## config.mk

```make
export PLATFORM = asap7
export DESIGN_NAME = if_stage_flat
export DESIGN_NICKNAME = d
export VERILOG_FILES = /design/src/rtl/if_stage_if.sv /design/src/rtl/if_stage.sv /design/src/flat_wrapper.sv
export SDC_FILE = /design/constraint.sdc
export NUM_CORES = 1
export LEC_CHECK = 0
export BUFFER_PORTS_ARGS = -buffer_cell BUFx2_ASAP7_75t_R
export CORE_MARGIN = 1.5
export CORE_UTILIZATION = 40
export CORNER = BC
export CTS_CLUSTER_SIZE = 25
export DETAILED_ROUTE_END_ITERATION = 10
export GPL_ROUTABILITY_DRIVEN = 0
export SLEW_MARGIN = 20
export SYNTH_ARGS = -nofsm -noshare
export SYNTH_HDL_FRONTEND = slang
export SYNTH_SLANG_ARGS = --single-unit
```

## constraint.sdc

```tcl
# times in ps, capacitances in fF
create_clock -name clk -period 510 [get_ports clk]
set_input_delay 102 -clock clk [delete_from_list [all_inputs] [get_ports clk]]
set_output_delay 102 -clock clk [all_outputs]
set_load 0.5 [all_outputs]
```

## src/rtl/if_stage_if.sv

```systemverilog
// rtl/if_stage_if.sv - instruction-memory request/ack bus between fetch stage and memory
interface if_stage_if;
    logic        imem_req;
    logic [31:0] imem_addr;
    logic        imem_ack;
    logic [31:0] imem_rdata;

    modport master (output imem_req, output imem_addr, input imem_ack, input imem_rdata);
    modport slave  (input imem_req, input imem_addr, output imem_ack, output imem_rdata);
endinterface

```

## src/rtl/if_stage.sv

```systemverilog
// rtl/if_stage.sv - MIPS instruction-fetch stage: PC, imem req/ack, IF/ID register
module if_stage #(
    parameter logic [31:0] RESET_PC = 32'h0000_0000,
    parameter logic [31:0] NOP_WORD = 32'h0000_0000
) (
    input  logic        clk,
    input  logic        rst_n,
    input  logic        StallD,
    input  logic        PCSrcD,
    input  logic [31:0] PCBranchD,
    if_stage_if.master  imem,
    output logic [31:0] cmd,
    output logic [31:0] PCPlusFourD,
    output logic        validD,
    output logic [1:0]  if_state
);
    typedef enum logic [1:0] {FETCH = 2'd0, DISCARD = 2'd1, HOLD = 2'd2} state_t;

    state_t      r_state, w_state;
    logic        r_started;
    logic [31:0] r_pc, w_pc;
    logic [31:0] r_disc_addr, w_disc_addr;
    logic [31:0] r_cmd, w_cmd;
    logic [31:0] r_pc4, w_pc4;
    logic        r_valid, w_valid;
    logic [31:0] r_skid_cmd, w_skid_cmd;
    logic [31:0] r_skid_pc4, w_skid_pc4;

    logic        w_req;
    logic [31:0] w_addr;
    logic        w_xfer;
    logic        w_redirect;
    logic [31:0] w_target;
    logic [31:0] w_pc_inc;

    always_ff @(posedge clk or negedge rst_n) begin
        if (!rst_n) begin
            r_state     <= FETCH;
            r_started   <= 1'b0;
            r_pc        <= RESET_PC;
            r_disc_addr <= 32'h0;
            r_cmd       <= NOP_WORD;
            r_pc4       <= 32'h0;
            r_valid     <= 1'b0;
            r_skid_cmd  <= NOP_WORD;
            r_skid_pc4  <= 32'h0;
        end else begin
            r_state     <= w_state;
            r_started   <= 1'b1;
            r_pc        <= w_pc;
            r_disc_addr <= w_disc_addr;
            r_cmd       <= w_cmd;
            r_pc4       <= w_pc4;
            r_valid     <= w_valid;
            r_skid_cmd  <= w_skid_cmd;
            r_skid_pc4  <= w_skid_pc4;
        end
    end

    always_comb begin
        w_state     = r_state;
        w_pc        = r_pc;
        w_disc_addr = r_disc_addr;
        w_cmd       = r_cmd;
        w_pc4       = r_pc4;
        w_valid     = r_valid;
        w_skid_cmd  = r_skid_cmd;
        w_skid_pc4  = r_skid_pc4;

        // DISCARD keeps presenting the wrong-path address until memory completes it
        w_req      = r_started && (r_state != HOLD);
        w_addr     = (r_state == DISCARD) ? r_disc_addr : (r_pc & ~32'h3);
        w_xfer     = w_req && imem.imem_ack;
        w_redirect = PCSrcD && !StallD && r_valid;
        w_target   = PCBranchD & ~32'h3;
        w_pc_inc   = r_pc + 32'd4;

        case (r_state)
            FETCH: begin
                if (w_redirect) begin
                    w_pc    = w_target;
                    w_cmd   = NOP_WORD;
                    w_valid = 1'b0;
                    if (!w_xfer) begin
                        w_disc_addr = w_addr;
                        w_state     = DISCARD;
                    end
                end else if (w_xfer) begin
                    w_pc = w_pc_inc;
                    if (!StallD) begin
                        w_cmd   = imem.imem_rdata;
                        w_pc4   = w_pc_inc;
                        w_valid = 1'b1;
                    end else begin
                        w_skid_cmd = imem.imem_rdata;
                        w_skid_pc4 = w_pc_inc;
                        w_state    = HOLD;
                    end
                end else if (!StallD) begin
                    w_cmd   = NOP_WORD;
                    w_valid = 1'b0;
                end
            end
            DISCARD: begin
                if (w_xfer) w_state = FETCH;
            end
            HOLD: begin
                if (!StallD) begin
                    w_state = FETCH;
                    if (w_redirect) begin
                        w_pc    = w_target;
                        w_cmd   = NOP_WORD;
                        w_valid = 1'b0;
                    end else begin
                        w_cmd   = r_skid_cmd;
                        w_pc4   = r_skid_pc4;
                        w_valid = 1'b1;
                    end
                end
            end
            default: w_state = FETCH;
        endcase
    end

    assign imem.imem_req  = w_req;
    assign imem.imem_addr = w_addr;
    assign cmd            = r_cmd;
    assign PCPlusFourD    = r_pc4;
    assign validD         = r_valid;
    assign if_state       = r_state;
endmodule

```

## src/flat_wrapper.sv

```systemverilog
// flat-port wrapper written by rule: the top's interface ports become plain ports
module if_stage_flat 
#(
    parameter logic [31:0] RESET_PC = 32'h0000_0000,
    parameter logic [31:0] NOP_WORD = 32'h0000_0000
)
  (clk, rst_n, StallD, PCSrcD, PCBranchD, cmd, PCPlusFourD, validD, if_state, imem_imem_req, imem_imem_addr, imem_imem_ack, imem_imem_rdata);
  if_stage_if imem_i ();
  input  logic clk;
  input  logic rst_n;
  input  logic StallD;
  input  logic PCSrcD;
  input  logic [31:0] PCBranchD;
  output logic [31:0] cmd;
  output logic [31:0] PCPlusFourD;
  output logic validD;
  output logic [1:0] if_state;
  output wire logic [$bits(imem_i.imem_req)-1:0] imem_imem_req;
  output wire logic [$bits(imem_i.imem_addr)-1:0] imem_imem_addr;
  input wire logic [$bits(imem_i.imem_ack)-1:0] imem_imem_ack;
  input wire logic [$bits(imem_i.imem_rdata)-1:0] imem_imem_rdata;
  assign imem_imem_req = imem_i.imem_req;
  assign imem_imem_addr = imem_i.imem_addr;
  assign imem_i.imem_ack = imem_imem_ack;
  assign imem_i.imem_rdata = imem_imem_rdata;
  if_stage #(.RESET_PC(RESET_PC), .NOP_WORD(NOP_WORD)) u_core (.clk(clk), .rst_n(rst_n), .StallD(StallD), .PCSrcD(PCSrcD), .PCBranchD(PCBranchD), .imem(imem_i), .cmd(cmd), .PCPlusFourD(PCPlusFourD), .validD(validD), .if_state(if_state));
endmodule
```

==> insert_results.sql, run 1 <==
INSERT INTO impl_metrics (metric_group, metric, value, unit) VALUES
('power_and_ir_drop', 'power_density', '13210', 'nW/um^2'),
('routing', 'post_drt_via_cell_ratio', '7.758', ''),
('sta', 'setup-tns-final', '0', 'ps'),
('clock_network', 'clock_tree.htree_level_count', '4', ''),
('run', 'drv.max_cap_violation_count', '0', ''),
('cells_and_area', 'drive_gt1_share', '26.10', '%'),
('sta', 'max-slew-margin-rel', '41.83', '%'),
('synth', 'simple_gate_area_share_of_the_yosys_netlist', '15.81', '%'),
('power_and_ir_drop', 'p_int', '0.001501', 'W'),
('die', 'initial_utilization', '40.40', '%'),
('cells_and_area', 'multiInputGateArea', '64.24', 'um^2'),
('grt', 'grt_max_degree', '101', ''),
('sta', 'timing_worst_slew_pin_value', '186.1', 'ps'),
('routing', 'num_vias', '11300', ''),
('grt', 'global_route_wire_length_before_repair', '5.719', 'mm'),
('synth', 'yosys_most_used_dff', 'DFFASRHQNx1', ''),
('clock_network', 'cts.sinks', '190', ''),
('synth', 'synth-adder-area-share', '0', '%'),
('power_and_ir_drop', 'leakage', '81.30', 'nW'),
('clock_network', 'worst_skew_pair.late_latency', '65', 'ps'),
('die', 'placementRows', '71', ''),
('clock_network', 'cts-hold-fix-buffers', '0', ''),
('setup_path', 'required', '408', 'ps'),
('grt', 'remaining_global_route_overflow', '0', ''),
('die', 'chipHeight', '22.35', 'um'),
('synth', 'yosys_warnings', '1', ''),
('die', 'floorplan.die_area', '499.3', 'um^2'),
('synth', 'asyncSetResetFlopFracSynth', '100.0', '%'),
('clock_network', 'post_cts_resized', '0', ''),
('sta', 'setup_violations', '0', ''),
('grt', 'global_routing_usage_summed_across_all_routing_layers', '8.942', '%'),
('synth', 'synth_seq_area_share', '48.11', '%'),
('synth', 'yosys_register_bits', '190', ''),
('cells_and_area', 'layout.cells.most_common', 'TIEHIx1', ''),
('sta', 'fin_crit_sh', '74.46', '%'),
('synth', 'postSynthCellCount', '1009', ''),
('die', 'design.portCount', '169', ''),
('die', 'die_x', '22.35', 'um'),
('synth', 'synth_compound_area_share', '25.50', '%'),
('die', 'core_region_area', '370.6', 'um^2'),
('power_and_ir_drop', 'comb_power_share', '34.9', '%'),
('clock_network', 'post_cts.repair.setup_buffers', '0', ''),
('cells_and_area', 'diodes', '0', ''),
('cells_and_area', 'layout.cells.most_common_list', 'TIEHIx1, DFFASRHQNx1, BUFx2', ''),
('synth', 'netlist-cell-type-count', '38', ''),
('sta', 'clock_skew', '4.633', 'ps'),
('power_and_ir_drop', 'power.clock.fraction', '20.2', '%'),
('sta', 'fmax_achieved', '2633', 'MHz'),
('routing', 'postRouteAntennaNets', '0', ''),
('place', 'dp_hpwl', '2.535', 'mm'),
('cells_and_area', 'final_nets', '1370', ''),
('synth', 'main_combinational_cell_family_by_area_after_synthesis', 'compound AO/OA/AOI/OAI gates', ''),
('routing', 'route.final.wire_length', '3.770', 'mm'),
('clock_network', 'clockBufferDepth', '2', ''),
('routing', 'avgRoutedWirePerCell', '2.589', 'um'),
('hold_path', 'min-delay-path-class', 'in2async', ''),
('power_and_ir_drop', 'total_switching_power', '0.0007983', 'W'),
('place', 'numPortBuffers', '164', ''),
('routing', 'drc_errors', '0', ''),
('sta', 'grt_setup_unrepaired', 'false', ''),
('clock_network', 'numCtsBuffers', '17', ''),
('sta', 'slew_violations', '0', ''),
('clock_network', 'cts.clk_slew.worst_paths', '16', 'ps'),
('outcome', 'outcome', 'finished clean', ''),
('setup_path', 'crit_arrival', '278', 'ps'),
('cells_and_area', 'sequential_cell_area', '72.03', 'um^2'),
('power_and_ir_drop', 'peakVddDrop', '3.088', 'mV'),
('synth', 'synth_area_per_cell', '0.1484', 'um^2'),
('cells_and_area', 'postLayoutCoreUtil', '46.97', '%'),
('setup_path', 'kind_of_critical_path', 'reg2out', ''),
('clock_network', 'tritoncts', 'done', ''),
('setup_path', 'critPathLaunchType', 'register', ''),
('synth', 'synthesized_area', '149.7', 'um^2'),
('sta', 'finalCriticalPeriod', '379.7', 'ps'),
('synth', 'yosys.area_share.xor_xnor', '1.607', '%'),
('power_and_ir_drop', 'power.sequential.fraction', '44.9', '%'),
('routing', 'first_pass_iters', '4', ''),
('setup_path', 'worst_setup_path_end_kind', 'output port', ''),
('sta', 'hold_viol', '0', ''),
('routing', 'initialDrtViolationCount', '308', ''),
('clock_network', 'cts-root-buf', 'BUFx4', ''),
('power_and_ir_drop', 'switching_share', '34.71', '%'),
('grt', 'first_global_vias', '9832', ''),
('setup_path', 'crit_fanout', '39', ''),
('cells_and_area', 'flow.area_growth_from_synthesis', '16.28', '%'),
('cells_and_area', 'final.fill_count', '1965', '');
==> sequential cells by signal (all words and copies together) (netlist names) <==
signal and count:
u_core.validD 1, u_core.r_started 1, u_core.PCPlusFourD 30, u_core.r_skid_cmd 32, u_core.cmd 32, u_core.r_skid_pc4 30, u_core.if_state 2, u_core.r_pc 30
u_core.r_disc_addr 32
==> final timing paths <==
check                           slack [ps]  depth (start not counted)                     to             startpoint
max in group asynchronous              321                          4         u_core.r_pc[6]                  rst_n
min in group clk                        38                          1  u_core.r_skid_pc4[23]  u_core.r_skid_pc4[23]
worst min-delay path                    37                          1         u_core.cmd[27]                  rst_n
worst min register to register          38                          1  u_core.r_skid_pc4[23]  u_core.r_skid_pc4[23]
worst max-delay path                   130                          4          imem_imem_req     u_core.if_state[0]
worst max register to register         198                          7         u_core.r_pc[2]          u_core.validD
==> area by class of cell <==
type                       count  area share, %
sequential                   190          41.37
multi-input combinational    586          36.90
timing repair buffer         185          8.342
tie                          193          4.849
inverter                     128          3.216
clock buffer                  25          2.605
tap                          142          2.379
clock inverter                 7         0.3350
==> through the flow <==
| stage | power [W] | instance area, um^2 | setup slack (ps) | cells | hold slack [ps] |
|---|---|---|---|---|---|
| after floorplan | 0.001634 | 158.1 | 244.8 | 1200 | 36.64 |
| after global placement | 0.001840 | 168.1 | 132.2 | 1421 | 37.65 |
| after detailed placement | 0.001851 | 168.3 | 131.8 | 1422 | 37.95 |
| after CTS | 0.002311 | 173.4 | 129.7 | 1454 | 38.15 |
| after global routing | 0.002382 | 174.1 | 117.5 | 1456 | 32.11 |
| final | 0.002300 | 174.1 | 130.3 | 1456 | 37.20 |
==> power by group through the flow <==
stage | logic (W) | registers (W) | clock network (W)
after global routing | 0.000850 | 0.00105 | 0.000485
after CTS | 0.000809 | 0.00103 | 0.000469
after detailed placement | 0.000807 | 0.00104 | 0
final | 0.000803 | 0.00103 | 0.000464
after global placement | 0.000798 | 0.00104 | 0
after floorplan | 0.000673 | 0.000961 | 0
==> metal layers <==
| metal | global-route usage (%) | vias up | wire length, um |
|---|---|---|---|
| M5 | 2.039 | 0 | 93 |
| M2 | 21.78 | 6535 | 1511 |
| M6 | 0 | 0 | 0 |
| M1 | - | 3946 | - |
| M7 | 0 | - | 0 |
| M4 | 3.171 | 100 | 391 |
| M3 | 16.96 | 714 | 1773 |
==> critical path, stage by stage (launching register included) <==
cell,delay [ps]
DFFASRHQNx1,44
BUFx3,39
NAND2x1,78
AND2x2,32
BUFx2,14
==> cell usage after synthesis (4+ instances only) <==
master | number | area (um^2)
OR4x1 | 5 | 0.5103
AO32x1 | 7 | 0.8165
AOI22x1 | 15 | 2.187
OR5x1 | 6 | 0.6998
OR3x1 | 23 | 2.012
OR4x2 | 4 | 0.4666
XNOR2x2 | 11 | 1.764
INVx1 | 128 | 5.599
OAI21x1 | 18 | 2.100
AOI21x1 | 77 | 8.981
XOR2x2 | 4 | 0.6415
OA21x2 | 47 | 4.797
BUFx2 | 96 | 6.998
OR2x2 | 16 | 1.400
AND5x1 | 30 | 3.499
OA211x2 | 14 | 1.633
NOR3x1 | 4 | 0.6415
DFFASRHQNx1 | 190 | 72.03
AO21x1 | 71 | 6.211
AND2x2 | 23 | 2.012
BUFx3 | 4 | 0.3499
NOR2x1 | 21 | 1.837
AO221x1 | 46 | 6.707
OAI22x1 | 5 | 0.7290
NAND2x1 | 20 | 1.750
AOI221x1 | 14 | 2.858
AND3x1 | 92 | 8.048
==> cell families (layout without fill, tap and decap cells) <==
logic type      Yosys count  count (layout)
simple gates            250             250
xor+xnor                 15              15
flops                   190             190
buf+inv                 231             345
other cells               2             193
compound gates          321             321
No activity file was read; power rests on OpenSTA's default activity.
==> inputs of run 2 (changes only) <==
Clock period 510 ps to 370 ps, I/O delays scaled along.
==> run 2 against run 1 <==
Compared with the run above:
- setup slack worse by 100 ps
- via count down 0.71%
- clock power up 36%
- first-iteration DRC count up 19%
- wire length down 0.80%
- critical path depth up 1
- critical path type unchanged
- utilization up 0.075 points
- register-to-register slack worse by 120 ps
- critical endpoint is now imem_imem_addr[8]
- sequential share of layout area down 0.066 points
- power up 38%
- combinational power up 41%
==> insert_results.sql, run 2 (synthesized netlist as in run 1, its figures left out) <==
INSERT INTO impl_metrics (metric_group, metric, value, unit) VALUES
('grt', 'global_routing_usage_summed_across_all_routing_layers', '8.910', '%'),
('cells_and_area', 'layout.cells.most_common_list', 'TIEHIx1, DFFASRHQNx1, BUFx2', ''),
('sta', 'fmax_achieved', '2908', 'MHz'),
('setup_path', 'critical_path.max_stage_delay', '66', 'ps'),
('setup_path', 'critPathLaunchType', 'register', ''),
('clock_network', 'numCtsBuffers', '17', ''),
('setup_path', 'worst_setup_path_end_kind', 'output port', ''),
('hold_path', 'timing.hold.worst.start', 'PCBranchD[3]', ''),
('setup_path', 'kind_of_critical_path', 'reg2out', ''),
('clock_network', 'cts-root-buf', 'BUFx4', ''),
('setup_path', 'rr_endpoint', 'u_core.r_pc[29]', ''),
('sta', 'finalCriticalPeriod', '343.9', 'ps'),
('routing', 'route.final.wire_length', '3.740', 'mm'),
('die', 'core_region_area', '370.6', 'um^2'),
('die', 'die_x', '22.35', 'um'),
('power_and_ir_drop', 'leakage', '81.19', 'nW'),
('sta', 'final_hold_slack', '22.57', 'ps'),
('clock_network', 'clockBufferDepth', '2', ''),
('die', 'initial_utilization', '40.40', '%'),
('setup_path', 'timing.critical_path.slowest_stage_cell', 'DFFASRHQNx1', ''),
('die', 'placementRows', '71', ''),
('sta', 'fin_crit_sh', '92.94', '%'),
('grt', 'global_route_wire_length_before_repair', '5.728', 'mm'),
('sta', 'max-slew-margin-rel', '56.59', '%'),
('grt', 'grt_max_degree', '64', ''),
('hold_path', 'min_delay_path_depth', '3', ''),
('place', 'numPortBuffers', '164', ''),
('sta', 'clock_skew', '5.235', 'ps'),
('clock_network', 'post_cts.repair.setup_buffers', '0', ''),
('die', 'design.portCount', '169', ''),
('power_and_ir_drop', 'peakVddDrop', '4.586', 'mV'),
('clock_network', 'clock_tree.htree_level_count', '4', ''),
('routing', 'drc_errors', '0', ''),
('outcome', 'outcome', 'finished clean', ''),
('setup_path', 'rrSetupSlack', '80', 'ps'),
('routing', 'postRouteAntennaNets', '0', ''),
('run', 'drv.max_cap_violation_count', '0', ''),
('setup_path', 'reg2reg_from', 'u_core.r_pc[3]', ''),
('place', 'dp_hpwl', '2.564', 'mm'),
('routing', 'avgRoutedWirePerCell', '2.562', 'um'),
('clock_network', 'cts.sinks', '190', ''),
('sta', 'setup_violations', '0', ''),
('die', 'chipHeight', '22.35', 'um'),
('setup_path', 'critical-path-top-delay-family', 'buffers and inverters', ''),
('setup_path', 'crit_arrival', '270', 'ps'),
('sta', 'hold_viol', '0', ''),
('cells_and_area', 'final.fill_count', '1944', ''),
('setup_path', 'ff2ff_path_depth', '5', ''),
('cells_and_area', 'layout.cells.most_common', 'TIEHIx1', ''),
('sta', 'slew_violations', '0', ''),
('clock_network', 'tritoncts', 'done', ''),
('clock_network', 'worst_skew_pair.late_latency', '65', 'ps'),
('cells_and_area', 'final_nets', '1374', ''),
('cells_and_area', 'diodes', '0', ''),
('clock_network', 'post_cts_resized', '0', ''),
('hold_path', 'min-delay-path-class', 'in2reg', ''),
('cells_and_area', 'drive_gt1_share', '26.33', '%'),
('routing', 'post_drt_via_cell_ratio', '7.682', ''),
('power_and_ir_drop', 'power_density', '18150', 'nW/um^2'),
('routing', 'initialDrtViolationCount', '366', ''),
('sta', 'timing_worst_slew_pin_value', '138.9', 'ps'),
('setup_path', 'required', '296', 'ps'),
('grt', 'first_global_vias', '9805', ''),
('clock_network', 'cts.clk_slew.worst_paths', '14', 'ps'),
('sta', 'grt_setup_unrepaired', 'false', ''),
('routing', 'num_vias', '11220', ''),
('setup_path', 'critical_path_buf_inv_count', '3', ''),
('setup_path', 'crit_fanout', '22', ''),
('setup_path', 'timing.critical_path.cells', 'INVx1 > NAND2x1 > BUFx6f > AOI21x1 > BUFx2', ''),
('clock_network', 'cts-hold-fix-buffers', '0', ''),
('grt', 'remaining_global_route_overflow', '0', ''),
('routing', 'first_pass_iters', '6', ''),
('hold_path', 'min_to', 'u_core.r_pc[3]', ''),
('die', 'floorplan.die_area', '499.3', 'um^2'),
('sta', 'setup-tns-final', '0', 'ps'),
('cells_and_area', 'flow.area_growth_from_synthesis', '16.47', '%');
-- run 2: worst min-delay path, stage by stage --
cell     delay [ps]
BUFx2            11
OAI21x1           8
AOI22x1           6
-- run 2: layer usage --
metal / vias to the layer above / GRT usage (%) / routed length, um
M7: - / 0 / 0
M6: 0 / 0 / 0
M5: 0 / 1.737 / 77
M4: 87 / 3.025 / 384
M3: 720 / 16.89 / 1753
M2: 6454 / 22.10 / 1525
M1: 3954 / - / -
-- run 2: per-stage QoR --
step / util (%) / power, W / instance area [um^2] / instances / worst slack (ps)
floorplan: - / 0.002253 / 158.1 / 1200 / 132.8
global placement: 45.58 / 0.002545 / 168.9 / 1428 / 66.41
detailed placement: 45.58 / 0.002557 / 168.9 / 1428 / 65.73
CTS: 47.05 / 0.003187 / 174.4 / 1460 / 27.93
global route: 47.05 / 0.003285 / 174.4 / 1460 / 14.95
finish: 47.05 / 0.003165 / 174.4 / 1460 / 26.13
-- run 2: area by class of cell --
type	instances	area (um^2)	share of cell area, %
tap	142	4.141	2.375
inverter	128	5.599	3.211
clock buffer	21	4.082	2.341
sequential	190	72.03	41.31
multi-input combinational	586	64.24	36.84
tie	193	8.442	4.842
clock inverter	11	1.371	0.7860
timing repair buffer	189	14.46	8.295
-- run 2: how the worst max path moves through the flow --
| stage | startpoint | to | slack, ps | depth (start not counted) |
|---|---|---|---|---|
| after floorplan | StallD | u_core.r_pc[19] | 133 | 8 |
| after global placement | StallD | u_core.r_pc[31] | 66 | 8 |
| after detailed placement | StallD | u_core.PCPlusFourD[25] | 66 | 6 |
| after CTS | u_core.if_state[0] | imem_imem_addr[8] | 28 | 5 |
| after global routing | u_core.if_state[0] | imem_imem_addr[3] | 15 | 5 |
| final | u_core.if_state[0] | imem_imem_addr[8] | 26 | 5 |
-- run 2: power breakdown --
group          internal, W  switching (W)
clock network     0.000326       0.000307
registers          0.00115       0.000253
logic             0.000577       0.000555
total              0.00205        0.00111
==> inputs of run 3 (changes only) <==
Settings changed: CELL_PAD_IN_SITES_DETAIL_PLACEMENT from default to 2, CELL_PAD_IN_SITES_GLOBAL_PLACEMENT from default to 2, CORE_UTILIZATION 40 to 39, PLACE_DENSITY_LB_ADDON from default to 0.1.
==> run 3 against run 2 <==
Compared with the run above:
- final cell count grew 0.48%
- wire length grew 9.9%
- power increased by 0.90%
- sequential share of layout area about the same
- maximum frequency grew 3.1%
- global-route usage increased by 0.71 points
- final area about the same
- sequential cell count unchanged
- clock skew fell by 0.35 ps
- sequential power is essentially flat
- critical path type unchanged
==> insert_results.sql, run 3 (synthesized netlist as in run 1, its figures left out) <==
INSERT INTO impl_metrics (metric_group, metric, value, unit) VALUES
('outcome', 'outcome', 'finished clean', ''),
('setup_path', 'crit_fanout', '32', ''),
('setup_path', 'critPathLaunchType', 'register', ''),
('power_and_ir_drop', 'leakage', '81.50', 'nW'),
('setup_path', 'path_common_cell', 'BUFx3', ''),
('power_and_ir_drop', 'power.clock.fraction', '20.1', '%'),
('clock_network', 'post_cts_resized', '0', ''),
('die', 'design.portCount', '169', ''),
('place', 'dp_slack', '79.56', 'ps'),
('setup_path', 'kind_of_critical_path', 'reg2out', ''),
('power_and_ir_drop', 'total_switching_power', '0.001107', 'W'),
('setup_path', 'reg2reg_from', 'u_core.r_pc[4]', ''),
('grt', 'grt_max_degree', '67', ''),
('cells_and_area', 'layout.cells.most_common_list', 'TIEHIx1, DFFASRHQNx1, BUFx2', ''),
('sta', 'finalCriticalPeriod', '333.6', 'ps'),
('clock_network', 'cts-root-buf', 'BUFx4', ''),
('place', 'dp_hpwl', '2.835', 'mm'),
('power_and_ir_drop', 'switching_share', '34.67', '%'),
('cells_and_area', 'final.fill_count', '2455', ''),
('routing', 'post_drt_via_cell_ratio', '7.761', ''),
('setup_path', 'critical_path.max_stage_delay', '47', 'ps'),
('hold_path', 'min-delay-path-class', 'in2async', ''),
('clock_network', 'cts.sinks', '190', ''),
('sta', 'fin_crit_sh', '90.16', '%'),
('power_and_ir_drop', 'power.sequential.fraction', '44.0', '%'),
('grt', 'global_routing_usage_summed_across_all_routing_layers', '9.621', '%'),
('routing', 'first_pass_iters', '3', ''),
('cells_and_area', 'drive_gt1_share', '26.61', '%'),
('cells_and_area', 'post-route-cell-area', '174.5', 'um^2'),
('sta', 'timing_worst_slew_pin_value', '218.0', 'ps'),
('place', 'numPortBuffers', '164', ''),
('routing', 'initialDrtViolationCount', '325', ''),
('clock_network', 'worst_skew_pair.late_latency', '66', 'ps'),
('sta', 'grt_setup_unrepaired', 'false', ''),
('sta', 'hold_viol', '0', ''),
('sta', 'max-slew-margin-rel', '31.88', '%'),
('routing', 'avgRoutedWirePerCell', '2.802', 'um'),
('grt', 'first_global_vias', '10320', ''),
('sta', 'fmax_achieved', '2998', 'MHz'),
('sta', 'layout_setup_ws', '36.42', 'ps'),
('setup_path', 'timing.critical_path.slowest_stage_cell', 'BUFx3', ''),
('die', 'placementRows', '72', ''),
('die', 'initial_utilization', '39.40', '%'),
('power_and_ir_drop', 'comb_power_share', '35.9', '%'),
('routing', 'drc_errors', '0', ''),
('grt', 'global_route_wire_length_before_repair', '6.192', 'mm'),
('die', 'chipHeight', '22.59', 'um'),
('clock_network', 'tritoncts', 'done', ''),
('setup_path', 'worst_setup_path_end_kind', 'output port', ''),
('setup_path', 'critical_path_buf_inv_count', '3', ''),
('power_and_ir_drop', 'power_density', '18300', 'nW/um^2'),
('die', 'floorplan.die_area', '510.4', 'um^2'),
('clock_network', 'cts.clk_slew.worst_paths', '13', 'ps'),
('die', 'die_x', '22.59', 'um'),
('clock_network', 'post_cts.repair.setup_buffers', '0', ''),
('setup_path', 'timing.critical_path.cells', 'BUFx3 > NAND2x1 > BUFx3 > AOI21x1 > BUFx2', ''),
('clock_network', 'numCtsBuffers', '17', ''),
('routing', 'num_vias', '11390', ''),
('power_and_ir_drop', 'p_int', '0.002086', 'W'),
('clock_network', 'clockBufferDepth', '2', ''),
('run', 'drv.max_cap_violation_count', '0', ''),
('grt', 'remaining_global_route_overflow', '0', ''),
('clock_network', 'clock_tree.htree_level_count', '4', ''),
('routing', 'postRouteAntennaNets', '0', ''),
('sta', 'setup_violations', '0', ''),
('cells_and_area', 'diodes', '0', ''),
('cells_and_area', 'final_nets', '1379', ''),
('cells_and_area', 'layout.cells.most_common', 'TIEHIx1', ''),
('setup_path', 'critical-path-top-delay-family', 'buffers and inverters', ''),
('cells_and_area', 'flow.area_growth_from_synthesis', '16.55', '%'),
('routing', 'route.final.wire_length', '4.110', 'mm'),
('power_and_ir_drop', 'peakVddDrop', '5.091', 'mV'),
('clock_network', 'cts-hold-fix-buffers', '0', ''),
('die', 'core_region_area', '380.0', 'um^2'),
('sta', 'setup-tns-final', '0', 'ps'),
('setup_path', 'rr_endpoint', 'u_core.r_pc[29]', ''),
('place', 'dpl_cell_area', '169.3', 'um^2'),
('sta', 'slew_violations', '0', ''),
('setup_path', 'required', '296', 'ps'),
('sta', 'clock_skew', '4.887', 'ps'),
('setup_path', 'ff2ff_path_depth', '5', ''),
('setup_path', 'crit_arrival', '260', 'ps'),
('setup_path', 'rrSetupSlack', '82', 'ps');
-- run 3: cell count changes in the layout (fill, tap and decap cells not counted) --
cell / before / now
BUFx12: 2 / 1
BUFx8: 1 / 5
BUFx6f: 5 / 4
INVx5: 2 / 0
INVx3: 6 / 4
BUFx3: 20 / 26
INVx4: 1 / 0
BUFx2: 164 / 168
CKINVDCx5p33: 2 / 0
-- run 3: how the worst max path moves through the flow --
stage / startpoint / to / cells past startpoint / slack [ps]
after floorplan: StallD / u_core.r_pc[19] / 8 / 133
after global routing: u_core.if_state[1] / imem_imem_addr[9] / 5 / 25
after global placement: imem_imem_ack / u_core.r_skid_pc4[22] / 7 / 83
after CTS: u_core.if_state[1] / imem_imem_addr[9] / 5 / 36
after detailed placement: imem_imem_ack / u_core.r_skid_pc4[22] / 7 / 80
final: u_core.if_state[1] / imem_imem_addr[9] / 5 / 36
-- run 3: layout make-up --
class | count | area (um^2) | area share (%)
clock buffer | 28 | 4.841 | 2.774
clock inverter | 4 | 0.2916 | 0.1671
inverter | 128 | 5.599 | 3.209
multi-input combinational | 586 | 64.24 | 36.82
sequential | 190 | 72.03 | 41.28
tap | 144 | 4.199 | 2.407
tie | 193 | 8.442 | 4.838
timing repair buffer | 194 | 14.84 | 8.507
-- run 3: metal layers --
| layer | track usage [%] | wire [um] | up-vias |
|---|---|---|---|
| M1 | - | - | 3964 |
| M2 | 23.40 | 1706 | 6720 |
| M3 | 18.72 | 1958 | 598 |
| M4 | 2.855 | 345 | 104 |
| M5 | 2.157 | 99 | 0 |
| M6 | 0 | 0 | 0 |
| M7 | 0 | 0 | - |
-- run 3: power groups by stage --
stage	sequential [W]	combinational (W)	clock, W
detailed placement	0.00142	0.00116	0
global route	0.00142	0.00122	0.000674
finish	0.00140	0.00115	0.000642
CTS	0.00140	0.00116	0.000649
global placement	0.00141	0.00114	0
floorplan	0.00132	0.000928	0
-- run 3: worst register-to-register path: cells and delay by family (launching register included) --
family	cells	stage delay [ps]
AND/OR/NAND/NOR	3	170
flip-flops	1	65
AO/OA/AOI/OAI	2	39
-- run 3: per-stage QoR --
stage | hold slack (ps) | cells | utilization (%) | power [W]
4_1_cts | 19.16 | 1467 | 45.91 | 0.003214
5_1_grt | 12.04 | 1467 | 45.91 | 0.003316
3_3_place_gp | 37.62 | 1435 | 44.56 | 0.002558
3_5_place_dp | 38.50 | 1435 | 44.56 | 0.002577
2_1_floorplan | 36.64 | 1200 | - | 0.002253
6_report | 13.30 | 1467 | 45.91 | 0.003193
